===== src/rtl/spi_frame_rx.sv =====
// spi_frame_rx: SPI mode-0 receiver for 16-bit write frames.
// A frame is {rw, addr[6:0], data[7:0]}, sent MSB first. Every SPI pin is
// resynchronised into the clk domain before any logic reads it.
module spi_frame_rx #(
    parameter int SYNC_STAGES = 2
) (
    input  logic       clk,
    input  logic       rst_n,
    input  logic       sclk,
    input  logic       copi,
    input  logic       ncs,
    output logic       wr_valid,
    output logic [6:0] wr_addr,
    output logic [7:0] wr_data,
    output logic       frame_err,
    output logic       busy
);

    typedef enum logic {
        IDLE  = 1'b0,
        SHIFT = 1'b1
    } state_t;

    localparam logic [2:0] SETTLE = 3'(SYNC_STAGES + 1);

    logic [SYNC_STAGES-1:0] sclk_sync_q, copi_sync_q, ncs_sync_q;
    logic                   sclk_dly_q, copi_dly_q, ncs_dly_q;
    logic                   sclk_s, ncs_s;
    logic                   sclk_rise, ncs_rise, ncs_fall;

    logic [2:0]  settle_q;
    logic        armed_q;

    state_t      state_q, state_d;
    logic [15:0] shift_q, shift_d;
    logic [4:0]  count_q, count_d;
    logic [6:0]  addr_q, addr_d;
    logic [7:0]  data_q, data_d;
    logic        valid_q, valid_d;
    logic        err_q, err_d;

    // Synchronizer chains plus one edge-detect flop per SPI input.
    always_ff @(posedge clk or negedge rst_n) begin
        if (!rst_n) begin
            sclk_sync_q <= '0;
            copi_sync_q <= '0;
            ncs_sync_q  <= '1;
            sclk_dly_q  <= 1'b0;
            copi_dly_q  <= 1'b0;
            ncs_dly_q   <= 1'b1;
        end else begin
            sclk_sync_q <= {sclk_sync_q[SYNC_STAGES-2:0], sclk};
            copi_sync_q <= {copi_sync_q[SYNC_STAGES-2:0], copi};
            ncs_sync_q  <= {ncs_sync_q[SYNC_STAGES-2:0], ncs};
            sclk_dly_q  <= sclk_sync_q[SYNC_STAGES-1];
            copi_dly_q  <= copi_sync_q[SYNC_STAGES-1];
            ncs_dly_q   <= ncs_sync_q[SYNC_STAGES-1];
        end
    end

    assign sclk_s    = sclk_sync_q[SYNC_STAGES-1];
    assign ncs_s     = ncs_sync_q[SYNC_STAGES-1];
    assign sclk_rise = sclk_s & ~sclk_dly_q;
    assign ncs_rise  = ncs_s & ~ncs_dly_q;
    assign ncs_fall  = ~ncs_s & ncs_dly_q;

    // Arm frame start only once the chains have flushed the reset value and
    // ncs is genuinely high, so a frame already running at reset release is
    // skipped until its ncs has risen and fallen again.
    always_ff @(posedge clk or negedge rst_n) begin
        if (!rst_n) begin
            settle_q <= '0;
            armed_q  <= 1'b0;
        end else begin
            if (settle_q != SETTLE) begin
                settle_q <= settle_q + 3'd1;
            end
            if (settle_q == SETTLE && ncs_s && ncs_dly_q) begin
                armed_q <= 1'b1;
            end
        end
    end

    // FSM and datapath state register.
    always_ff @(posedge clk or negedge rst_n) begin
        if (!rst_n) begin
            state_q <= IDLE;
            shift_q <= '0;
            count_q <= '0;
            addr_q  <= '0;
            data_q  <= '0;
            valid_q <= 1'b0;
            err_q   <= 1'b0;
        end else begin
            state_q <= state_d;
            shift_q <= shift_d;
            count_q <= count_d;
            addr_q  <= addr_d;
            data_q  <= data_d;
            valid_q <= valid_d;
            err_q   <= err_d;
        end
    end

    // Next-state: shift on sclk rise, evaluate the frame on ncs rise.
    always_comb begin
        state_d = state_q;
        shift_d = shift_q;
        count_d = count_q;
        addr_d  = addr_q;
        data_d  = data_q;
        valid_d = 1'b0;
        err_d   = 1'b0;
        unique case (state_q)
            IDLE: begin
                if (armed_q && ncs_fall) begin
                    state_d = SHIFT;
                    shift_d = '0;
                    count_d = '0;
                end
            end
            SHIFT: begin
                // ncs rise wins over a coincident sclk rise.
                if (ncs_rise) begin
                    state_d = IDLE;
                    if (count_q == 5'd16) begin
                        if (shift_q[15]) begin
                            valid_d = 1'b1;
                            addr_d  = shift_q[14:8];
                            data_d  = shift_q[7:0];
                        end
                    end else begin
                        err_d = 1'b1;
                    end
                end else if (sclk_rise && !ncs_s) begin
                    shift_d = {shift_q[14:0], copi_dly_q};
                    if (count_q != 5'd17) begin
                        count_d = count_q + 5'd1;
                    end
                end
            end
            default: state_d = IDLE;
        endcase
    end

    assign wr_valid  = valid_q;
    assign frame_err = err_q;
    assign wr_addr   = addr_q;
    assign wr_data   = data_q;
    assign busy      = (state_q == SHIFT);

endmodule

===== config.mk =====
export PLATFORM = ihp-sg13g2
export DESIGN_NAME = spi_frame_rx
export DESIGN_NICKNAME = d
export VERILOG_FILES = /design/src/rtl/spi_frame_rx.sv
export SDC_FILE = /design/constraint.sdc
export NUM_CORES = 1
export LEC_CHECK = 0
export BUFFER_PORTS_ARGS = -buffer_cell sg13g2_buf_2
export CAP_MARGIN = 20
export CORE_MARGIN = 25
export CORE_UTILIZATION = 40
export DETAILED_ROUTE_END_ITERATION = 10
export GPL_TIMING_DRIVEN = 0
export MAX_ROUTING_LAYER = Metal4
export PLACE_DENSITY = 0.72
export SETUP_SLACK_MARGIN = 0.02
export SYNTH_ARGS = -nofsm -noshare
export SYNTH_HDL_FRONTEND = slang
export SYNTH_SLANG_ARGS = --single-unit

===== constraint.sdc =====
create_clock -name clk -period 1.3 [get_ports clk]
set_input_delay 0.26 -clock clk [delete_from_list [all_inputs] [get_ports clk]]
set_output_delay 0.26 -clock clk [all_outputs]
set_load 0.05 [all_outputs]

==> qor.yml, run 1 <==
timing:
  fin_crit_sh_pct: 90.6
  slew_violations: 0
  setup_viol: 0
  skew_ns: 0.00510
  drv_fanout: 0
  rsz0062_at_grt: "false"
  finalWorstSetupSlack_ns: 0.122
  post-route-min-period_ns: 1.18
  finalHoldViolCount: 0
  relSlewSlack_pct: 90.8
  fmax_ghz: 0.849
  worstMarginPinSlew_ns: 0.230
worst_setup_path:
  r2r-end: "shift_q[11]"
  required_ns: 1.41
  critPathLaunch: "busy"
  rr_worst_depth: 9
  critPathLaunchType: "flop"
  worstReg2RegStart: "busy"
  crit_arrival_ns: 1.29
  crit_end: "shift_q[11]"
  r2r_setup_slack_ns: 0.12
  end_kind: "flop"
  critPathKind: "reg -> reg"
  crit_fanout: 8
clock_network:
  h-tree-depth: 3
  cts_sinks: 52
  cts_setup_buffers: 0
  clkTransAtPathRegs_ns: 0.05
  cts.repair.resized: 2
  cts_tree: "built"
  worstSkewPairLatency_ns: 0.23
  cts_buffer_depth: 2
  root_buffer: "buf_4"
  cts_hold_buffers: 0
  cts_made_buffers: 9
detailed_routing:
  dr_wl_metal4_um: 73
  drtAntennaViolNets: 0
  wl_mm: 5.40
  wire_per_inst_um: 23.7
  via_per_inst: 5.85
  metal3_length_mm: 2.61
  dr.pass1.iters: 4
  via_count: 1333
  drtIter0Drc: 45
  drt-metal2-wl_mm: 2.72
  drc: 0
yosys:
  ys_seq_area_share_pct: 67.1
  syn_inst: 178
  ys_ff_latch: 52
  syn_avg_cell_area_um2: 21.3
  yosys-top-cells-area: "dfrbpq_1 (67%), mux2_1 (8.6%), nand2_1 (7.6%)"
  yosys.area.top_type: "dfrbpq_1"
  ys_warn_count: 1
  synthDistinctLibCells: 23
  synthesis.area_um2: 3800
  synth_top_area_share_pct: 67.1
  synth.net_count: 183
layout:
  utilization_pct: 46.7
  seq_area_um2: 2550
  n_fill_cell: 519
  drive_gt1_share_pct: 18.9
  mostFrequentLayoutCells: "dfrbpq_1 (51), nand2_1 (40), buf_2 (23), o21ai_1 (21), mux2_1 (18)"
  multi_input_area_um2: 1090
  syn2layout_area_growth_pct: 12.8
  mostFrequentLayoutCell: "dfrbpq_1"
  stdcell_area_um2: 4280
  nNetsFinal: 231
  n_antenna_cell: 0
floorplanning:
  start_util_pct: 41.4
  coreArea_um2: 9160
  fp.dieW_um: 147
  die-area_um2: 21700
  io_pins: 23
  n_tap_cell: 0
  num_rows: 25
  chipHeight_um: 147
place:
  place_congestion: 0.581
  hpwl_mm: 4.02
  post_dp_cell_area_um2: 4100
  place_ws_ns: -0.0781
  port_buffers: 22
status:
  outcome: "completed"
power:
  cellPowerDensity_nw_per_um2: 742
  power_leakage_nw: 329
  peakVddDrop_mv: 4.65
  design_power_total_mw: 3.17
grt:
  grt_pass1_wl_mm: 8.90
  grt_overflow_total: 0
  use_metal3_pct: 6.38
  grt_max_degree: 9
  grt_pass1_vias: 1430
  grt_use_metal4_pct: 0
  antenna_found_initial: 0
  grt_use_total_pct: 5.22
  use_metal2_pct: 8.93
  top_usage_layer: "Metal2"
job:
  drv_cap: 0
min_path:
  min_path_type: "in -> reg"
==> flip-flops by register name, indices dropped and copies added, names as in the netlist, 2 cells and up <==
register	cells
copi_sync_q	2
sclk_sync_q	2
settle_q	3
wr_addr	7
count_q	5
ncs_sync_q	2
wr_data	8
shift_q	16
==> how the worst min path moves through the flow <==
stage              startpoint              to  slack (ns)  cells past startpoint
2_1_floorplan  copi_sync_q[1]      copi_dly_q        0.18                      0
3_3_place_gp   sclk_sync_q[0]  sclk_sync_q[1]        0.18                      0
3_5_place_dp    ncs_sync_q[0]   ncs_sync_q[1]        0.18                      0
4_1_cts                  copi  copi_sync_q[0]        0.10                      1
5_1_grt                  copi  copi_sync_q[0]        0.08                      1
6_report                 copi  copi_sync_q[0]        0.11                      1
==> through the flow <==
stage,TNS [ns],cells,hold slack (ns)
floorplan,0,178,0.184
global placement,0,200,0.184
detailed placement,-0.549,215,0.184
CTS,0,228,0.101
global route,0,228,0.0847
finish,0,228,0.111
==> per-layer routing <==
| layer | vias to the layer above | part of all wire [%] |
|---|---|---|
| Metal5 | - | 0 |
| Metal3 | 17 | 48 |
| Metal1 | 734 | - |
| Metal2 | 582 | 50 |
| Metal4 | 0 | 1.4 |
==> cell usage after synthesis <==
cell type and number:
nor4_1 1, o21ai_1 21, inv_1 8, buf_4 4
a22oi_1 2, nor3_2 1, nor2b_1 4, mux2_1 18
nand3_1 6, buf_1 5, or2_1 1, dfrbpq_1 52
nand2b_1 3, and2_1 1, nor2_1 3, inv_2 1
nor3_1 1, buf_8 1, and3_1 1, nand2_1 40
a21o_1 1, a21oi_1 1, nand4_1 2
==> where the power goes <==
| group | switching, mW | internal, mW |
|---|---|---|
| Combinational | 0.142 | 0.100 |
| Sequential | 0.0634 | 2.27 |
| Clock | 0.335 | 0.264 |
| Total | 0.541 | 2.63 |
==> cell families (layout without fill, tap and decap cells) <==
kind of cell / after synthesis / count (layout) / synth area share (%)
buf+inv: 19 / 69 / 4.45
mux: 18 / 18 / 8.60
flops: 52 / 52 / 67.1
simple gates: 64 / 64 / 13.7
compound gates: 25 / 25 / 6.16
==> worst max-delay path, stage by stage (launching register included) <==
cell,delay [ns]
dfrbpq_1,0.18
buf_4,0.09
and2_1,0.07
a22oi_1,0.09
buf_1,0.11
buf_4,0.10
buf_4,0.12
buf_4,0.11
buf_4,0.11
o21ai_1,0.07
==> layout make-up <==
type                            count  area share, %
Buffer                             10           2.76
Inverter                            9           1.19
Clock inverter                      4          0.509
Clock buffer                        9           3.05
Timing Repair Buffer               37           7.59
Sequential cell                    52           59.6
Multi-Input combinational cell    107           25.3
(Power assumes the default switching activity.)
==> run 2: changes to the inputs <==
--- a/config.mk
+++ b/config.mk
@@ -7,7 +7,7 @@
 export LEC_CHECK = 0
 export BUFFER_PORTS_ARGS = -buffer_cell sg13g2_buf_2
 export CAP_MARGIN = 20
-export CORE_MARGIN = 25
+export CORE_MARGIN = 22
 export CORE_UTILIZATION = 40
 export DETAILED_ROUTE_END_ITERATION = 10
 export GPL_TIMING_DRIVEN = 0
==> qor.yml, run 2 (synthesis gave the netlist of run 1 again) <==
worst_setup_path:
  required_ns: 1.41  # about the same
  end_kind: "flop"
  critPathKind: "reg -> reg"
  crit_fanout: 8  # unchanged
  r2r_setup_slack_ns: 0.08  # -0.04 ns
  crit_arrival_ns: 1.33  # +0.04 ns
  critPathLaunchType: "flop"
place:
  hpwl_mm: 3.91  # -2.7%
  port_buffers: 22  # unchanged
  place_congestion: 0.595  # +2.4%
clock_network:
  cts_made_buffers: 9  # unchanged
  cts_buffer_depth: 2  # unchanged
  clkTransAtPathRegs_ns: 0.05  # about the same
  cts_tree: "built"
  root_buffer: "buf_4"
  cts_sinks: 52  # unchanged
  cts_hold_buffers: 0  # unchanged
  worstSkewPairLatency_ns: 0.23  # about the same
  h-tree-depth: 3  # unchanged
power:
  intPower_mw: 2.63  # -0.20%
  cellPowerDensity_nw_per_um2: 741  # -0.12%
  peakVddDrop_mv: 6.79  # +46%
  p_comb_share_pct: 7.6  # about the same
  p_clk_share_pct: 18.8  # about the same
  switching_share_pct: 17.0  # -0.040 points
  p_switching_mw: 0.538  # -0.48%
  power_leakage_nw: 326  # -1.1%
  seqPwrFrac_pct: 73.6  # about the same
detailed_routing:
  drt-metal2-wl_mm: 2.81  # +3.2%
  drc: 0  # unchanged
  dr.pass1.iters: 4  # unchanged
  wl_mm: 5.40  # about the same
  wire_per_inst_um: 23.7  # about the same
  drtIter0Drc: 34  # -24%
  drtAntennaViolNets: 0  # unchanged
  via_count: 1322  # -0.83%
  metal3_length_mm: 2.56  # -1.8%
  top_layer: "Metal4"
  via_per_inst: 5.80  # -0.83%
  dr_wl_metal4_um: 36  # -51%
min_path:
  min_path_type: "in -> reg"
grt:
  grt_pass1_vias: 1412  # -1.3%
  grt_use_total_pct: 5.46  # +0.24 points
  grt_pass1_wl_mm: 8.52  # -4.3%
  antenna_found_initial: 0  # unchanged
  grt_overflow_total: 0  # unchanged
  grt_max_degree: 9  # unchanged
layout:
  top_register: "shift_q"
  mostFrequentLayoutCells: "dfrbpq_1 (52), nand2_1 (40), buf_2 (24), o21ai_1 (21), mux2_1 (18)"
  syn2layout_area_growth_pct: 12.6
  largest_reg_flops: 16  # unchanged
  drive_gt1_share_pct: 18.4  # -0.44 points
  nNetsFinal: 231  # unchanged
  utilization_pct: 46.7  # -0.059 points
  mostFrequentLayoutCell: "dfrbpq_1"
  n_antenna_cell: 0  # unchanged
timing:
  worstMarginPinSlew_ns: 0.224  # -0.00642 ns
  fin_crit_sh_pct: 93.6  # +2.9 points
  relSlewSlack_pct: 91.1  # +0.26 points
  whs_ns: 0.113  # +0.00225 ns
  post-route-min-period_ns: 1.22  # +0.0381 ns
  slew_violations: 0  # unchanged
  skew_ns: 0.00449  # -0.000610 ns
  setup_viol: 0  # unchanged
  drv_fanout: 0  # unchanged
  finalHoldViolCount: 0  # unchanged
  rsz0062_at_grt: "false"
  fmax_ghz: 0.822  # -3.1%
status:
  outcome: "completed"
floorplanning:
  start_util_pct: 41.4  # unchanged
  fp.dieW_um: 141  # -4.1%
  n_tap_cell: 0  # unchanged
  chipHeight_um: 141  # -4.1%
  num_rows: 25  # unchanged
  coreArea_um2: 9160  # unchanged
  die-area_um2: 20000  # -8.0%
  io_pins: 23  # unchanged
job:
  drv_cap: 0  # unchanged
-- run 2: cell types whose count changed in the layout (fill, tap and decap cells not counted) --
cell / change
nand2b_1: +1
nand2b_2: -1
dfrbpq_1: +1
buf_1: -1
dfrbpq_2: -1
buf_2: +1
-- run 2: through the flow --
step	worst slack [ns]	area, um2	cells	setup TNS (ns)	power (mW)
finish	0.0836	4270	228	0	3.17
global route	0.0213	4270	228	0	3.27
CTS	0.0262	4270	228	0	3.18
detailed placement	-0.104	4100	215	-0.682	2.60
global placement	0.172	4000	200	0	2.57
floorplan	0.180	3800	178	0	2.50
-- run 2: area by class of cell --
cell class / instances / area (um2)
sequential: 52 / 2550
fill: 537 / 4890
clock buffer: 9 / 131
clock inverter: 4 / 21.8
buffer: 10 / 120
timing repair buffer: 37 / 325
inverter: 9 / 50.8
multi-input combinational: 107 / 1080
-- run 2: layer usage --
| layer | GRT usage [%] | vias up |
|---|---|---|
| Metal5 | - | - |
| Metal4 | 0 | 0 |
| Metal3 | 6.52 | 6 |
| Metal2 | 9.50 | 587 |
| Metal1 | - | 729 |
-- run 2: worst paths after layout --
kind / to / depth (start not counted) / from
setup / recovery: wr_addr[0] / 7 / count_q[1]
hold / removal: copi_sync_q[0] / 1 / copi
setup reg to reg: wr_addr[0] / 7 / count_q[1]
hold reg to reg: ncs_sync_q[1] / 0 / ncs_sync_q[0]
max in group asynchronous: wr_addr[3] / 4 / rst_n
min in group asynchronous: wr_data[7] / 2 / rst_n
-- run 2: critical path, stage by stage, from the launching register on --
cell	delay, ns
dfrbpq_1	0.24
or2_1	0.15
nor3_2	0.09
nand3_1	0.12
buf_4	0.13
buf_8	0.09
buf_2	0.13
mux2_1	0.16
-- run 2: repair_timing --
| action | 4_1_cts | 5_1_grt |
|---|---|---|
| setup buffers | 0 | 0 |
| endpoints found under the setup margin | 8 | 15 |
| pin swaps | 0 | 0 |
| resized for setup | 3 | 3 |
-- run 2: power by group through the flow --
stage	Combinational [mW]	Sequential (mW)	Clock, mW
4_1_cts	0.240	2.33	0.614
6_report	0.240	2.33	0.595
2_1_floorplan	0.153	2.35	0
5_1_grt	0.267	2.34	0.669
3_5_place_dp	0.235	2.36	0
3_3_place_gp	0.214	2.36	0
==> run 3: changes to the inputs <==
--- a/config.mk
+++ b/config.mk
@@ -8,11 +8,11 @@
 export BUFFER_PORTS_ARGS = -buffer_cell sg13g2_buf_2
 export CAP_MARGIN = 20
 export CORE_MARGIN = 22
-export CORE_UTILIZATION = 40
+export CORE_UTILIZATION = 45
 export DETAILED_ROUTE_END_ITERATION = 10
 export GPL_TIMING_DRIVEN = 0
 export MAX_ROUTING_LAYER = Metal4
-export PLACE_DENSITY = 0.72
+export PLACE_DENSITY = 0.78
 export SETUP_SLACK_MARGIN = 0.02
 export SYNTH_ARGS = -nofsm -noshare
 export SYNTH_HDL_FRONTEND = slang
==> qor.yml, run 3 (synthesis gave the netlist of run 1 again) <==
worst_setup_path:
  crit_arrival_ns: 1.30  # -0.03 ns
  cp_slowest_stage_delay_ns: 0.19  # -0.05 ns
  r2r-end: "count_q[1]"
  cp_top_family: "buffers and inverters"
  cp_cell_sequence: "buf_4, and2_1, a22oi_1, buf_1, buf_4, buf_1, nor4_1, nand2b_1"
  rr_worst_depth: 8  # +1
  critPathKind: "reg -> reg"
  path_buf_inv: 4  # +1
  worstReg2RegStart: "busy"
  required_ns: 1.42  # about the same
  crit_fanout: 8  # unchanged
  r2r_setup_slack_ns: 0.11  # +0.03 ns
  cp_slowest_cell: "dfrbpq_1"
  critPathLaunchType: "flop"
  end_kind: "flop"
floorplanning:
  n_tap_cell: 0  # unchanged
  fp.dieW_um: 136  # -3.9%
  coreArea_um2: 8320  # -9.2%
  chipHeight_um: 136  # -3.9%
  die-area_um2: 18500  # -7.7%
  start_util_pct: 45.6  # +4.2 points
  io_pins: 23  # unchanged
  num_rows: 24  # -4.0%
detailed_routing:
  wire_per_inst_um: 23.7  # +0.17%
  via_per_inst: 5.92  # +2.0%
  wl_mm: 5.41  # +0.17%
  dr.pass1.iters: 4  # unchanged
  drc: 0  # unchanged
  drtIter0Drc: 68  # +100%
  drtAntennaViolNets: 0  # unchanged
  via_count: 1349  # +2.0%
layout:
  n_fill_cell: 467  # -13%
  largest_reg_flops: 16  # unchanged
  mostFrequentLayoutCells: "dfrbpq_1 (52), nand2_1 (40), buf_2 (23), o21ai_1 (21), buf_1 (19)"
  syn2layout_area_growth_pct: 12.2
  mostFrequentLayoutCell: "dfrbpq_1"
  nNetsFinal: 231  # unchanged
  top_register: "shift_q"
  n_antenna_cell: 0  # unchanged
  utilization_pct: 51.2  # +4.5 points
  drive_gt1_share_pct: 17.1  # -1.3 points
  stdcell_count: 228  # unchanged
clock_network:
  cts_tree: "built"
  worstSkewPairLatency_ns: 0.23  # about the same
  root_buffer: "buf_4"
  cts_sinks: 52  # unchanged
  h-tree-depth: 3  # unchanged
  cts_made_buffers: 9  # unchanged
  cts_buffer_depth: 2  # unchanged
  clkTransAtPathRegs_ns: 0.05  # about the same
  cts_setup_buffers: 0  # unchanged
min_path:
  min_to: "sclk_sync_q[0]"
  min_from: "sclk"
  min_path_cells: 1  # unchanged
  min_path_type: "in -> reg"
place:
  placedCellCount: 215  # unchanged
  port_buffers: 22  # unchanged
  place_ws_ns: -0.0794  # +0.0241 ns
  hpwl_mm: 3.99  # +2.0%
  place_congestion: 0.587  # -1.2%
grt:
  grt_overflow_total: 0  # unchanged
  antenna_found_initial: 0  # unchanged
  grt_pass1_vias: 1455  # +3.0%
  grt_max_degree: 9  # unchanged
  grt_pass1_wl_mm: 8.87  # +4.1%
  grt_use_total_pct: 6.18  # +0.73 points
timing:
  skew_ns: 0.00409  # -0.000400 ns
  rsz0062_at_grt: "false"
  setup_viol: 0  # unchanged
  slew_violations: 0  # unchanged
  drv_fanout: 0  # unchanged
  worstMarginPinSlew_ns: 0.230  # +0.00630 ns
  finalWorstSetupSlack_ns: 0.112  # +0.0284 ns
  fmax_ghz: 0.842  # +2.4%
  fin_crit_sh_pct: 91.4  # -2.2 points
  relSlewSlack_pct: 90.8  # -0.25 points
  post-route-min-period_ns: 1.19  # -0.0284 ns
  finalHoldViolCount: 0  # unchanged
power:
  power_leakage_nw: 275  # -16%
  peakVddDrop_mv: 4.16  # -39%
  cellPowerDensity_nw_per_um2: 743  # +0.25%
job:
  drv_cap: 0  # unchanged
status:
  outcome: "completed"
==> run 3: cell types whose count changed in the layout (fill, tap and decap cells not counted) <==
cell   delta
buf_2     -1
buf_1     +3
buf_4     -2
==> run 3: final cells by class <==
| cell class | count | area (um2) | share of cell area (%) |
|---|---|---|---|
| Sequential cell | 52 | 2550 | 59.8 |
| Multi-Input combinational cell | 107 | 1080 | 25.4 |
| Clock buffer | 9 | 131 | 3.07 |
| Clock inverter | 4 | 21.8 | 0.511 |
| Inverter | 9 | 50.8 | 1.19 |
| Timing Repair Buffer | 37 | 310 | 7.29 |
| Buffer | 10 | 118 | 2.77 |
==> run 3: how the worst max path moves through the flow <==
stage,slack [ns],depth (start not counted),start,to
detailed placement,-0.08,5,rst_n,wr_valid
global route,0.03,8,busy,count_q[3]
finish,0.11,8,busy,count_q[1]
CTS,0.06,7,count_q[1],wr_data[6]
floorplan,0.18,7,busy,wr_addr[0]
global placement,0.18,1,rst_n,wr_addr[0]
==> run 3: what timing repair did <==
item                       in CTS  in global routing
resized for setup               0                  1
setup endpoints to repair       0                  7
hold buffers                    0                  0
==> run 3: through the flow <==
| stage | hold slack (ns) | setup TNS, ns | total power [mW] | instance area [um2] |
|---|---|---|---|---|
| floorplan | 0.184 | 0 | 2.50 | 3800 |
| global placement | 0.184 | 0 | 2.57 | 4000 |
| detailed placement | 0.184 | -0.630 | 2.59 | 4100 |
| CTS | 0.103 | 0 | 3.19 | 4260 |
| global route | 0.0851 | 0 | 3.28 | 4260 |
| finish | 0.111 | 0 | 3.16 | 4260 |
==> run 3: routing by layer <==
metal	vias to the layer above	global-route usage [%]	routed length, um
Metal1	736	-	-
Metal2	601	11.0	2840
Metal3	12	7.17	2520
Metal4	0	0	47
Metal5	-	-	0
==> run 3: where the power goes <==
group          switching, mW  internal (mW)
Clock                  0.330          0.264
Combinational          0.143         0.0934
Sequential            0.0654           2.27
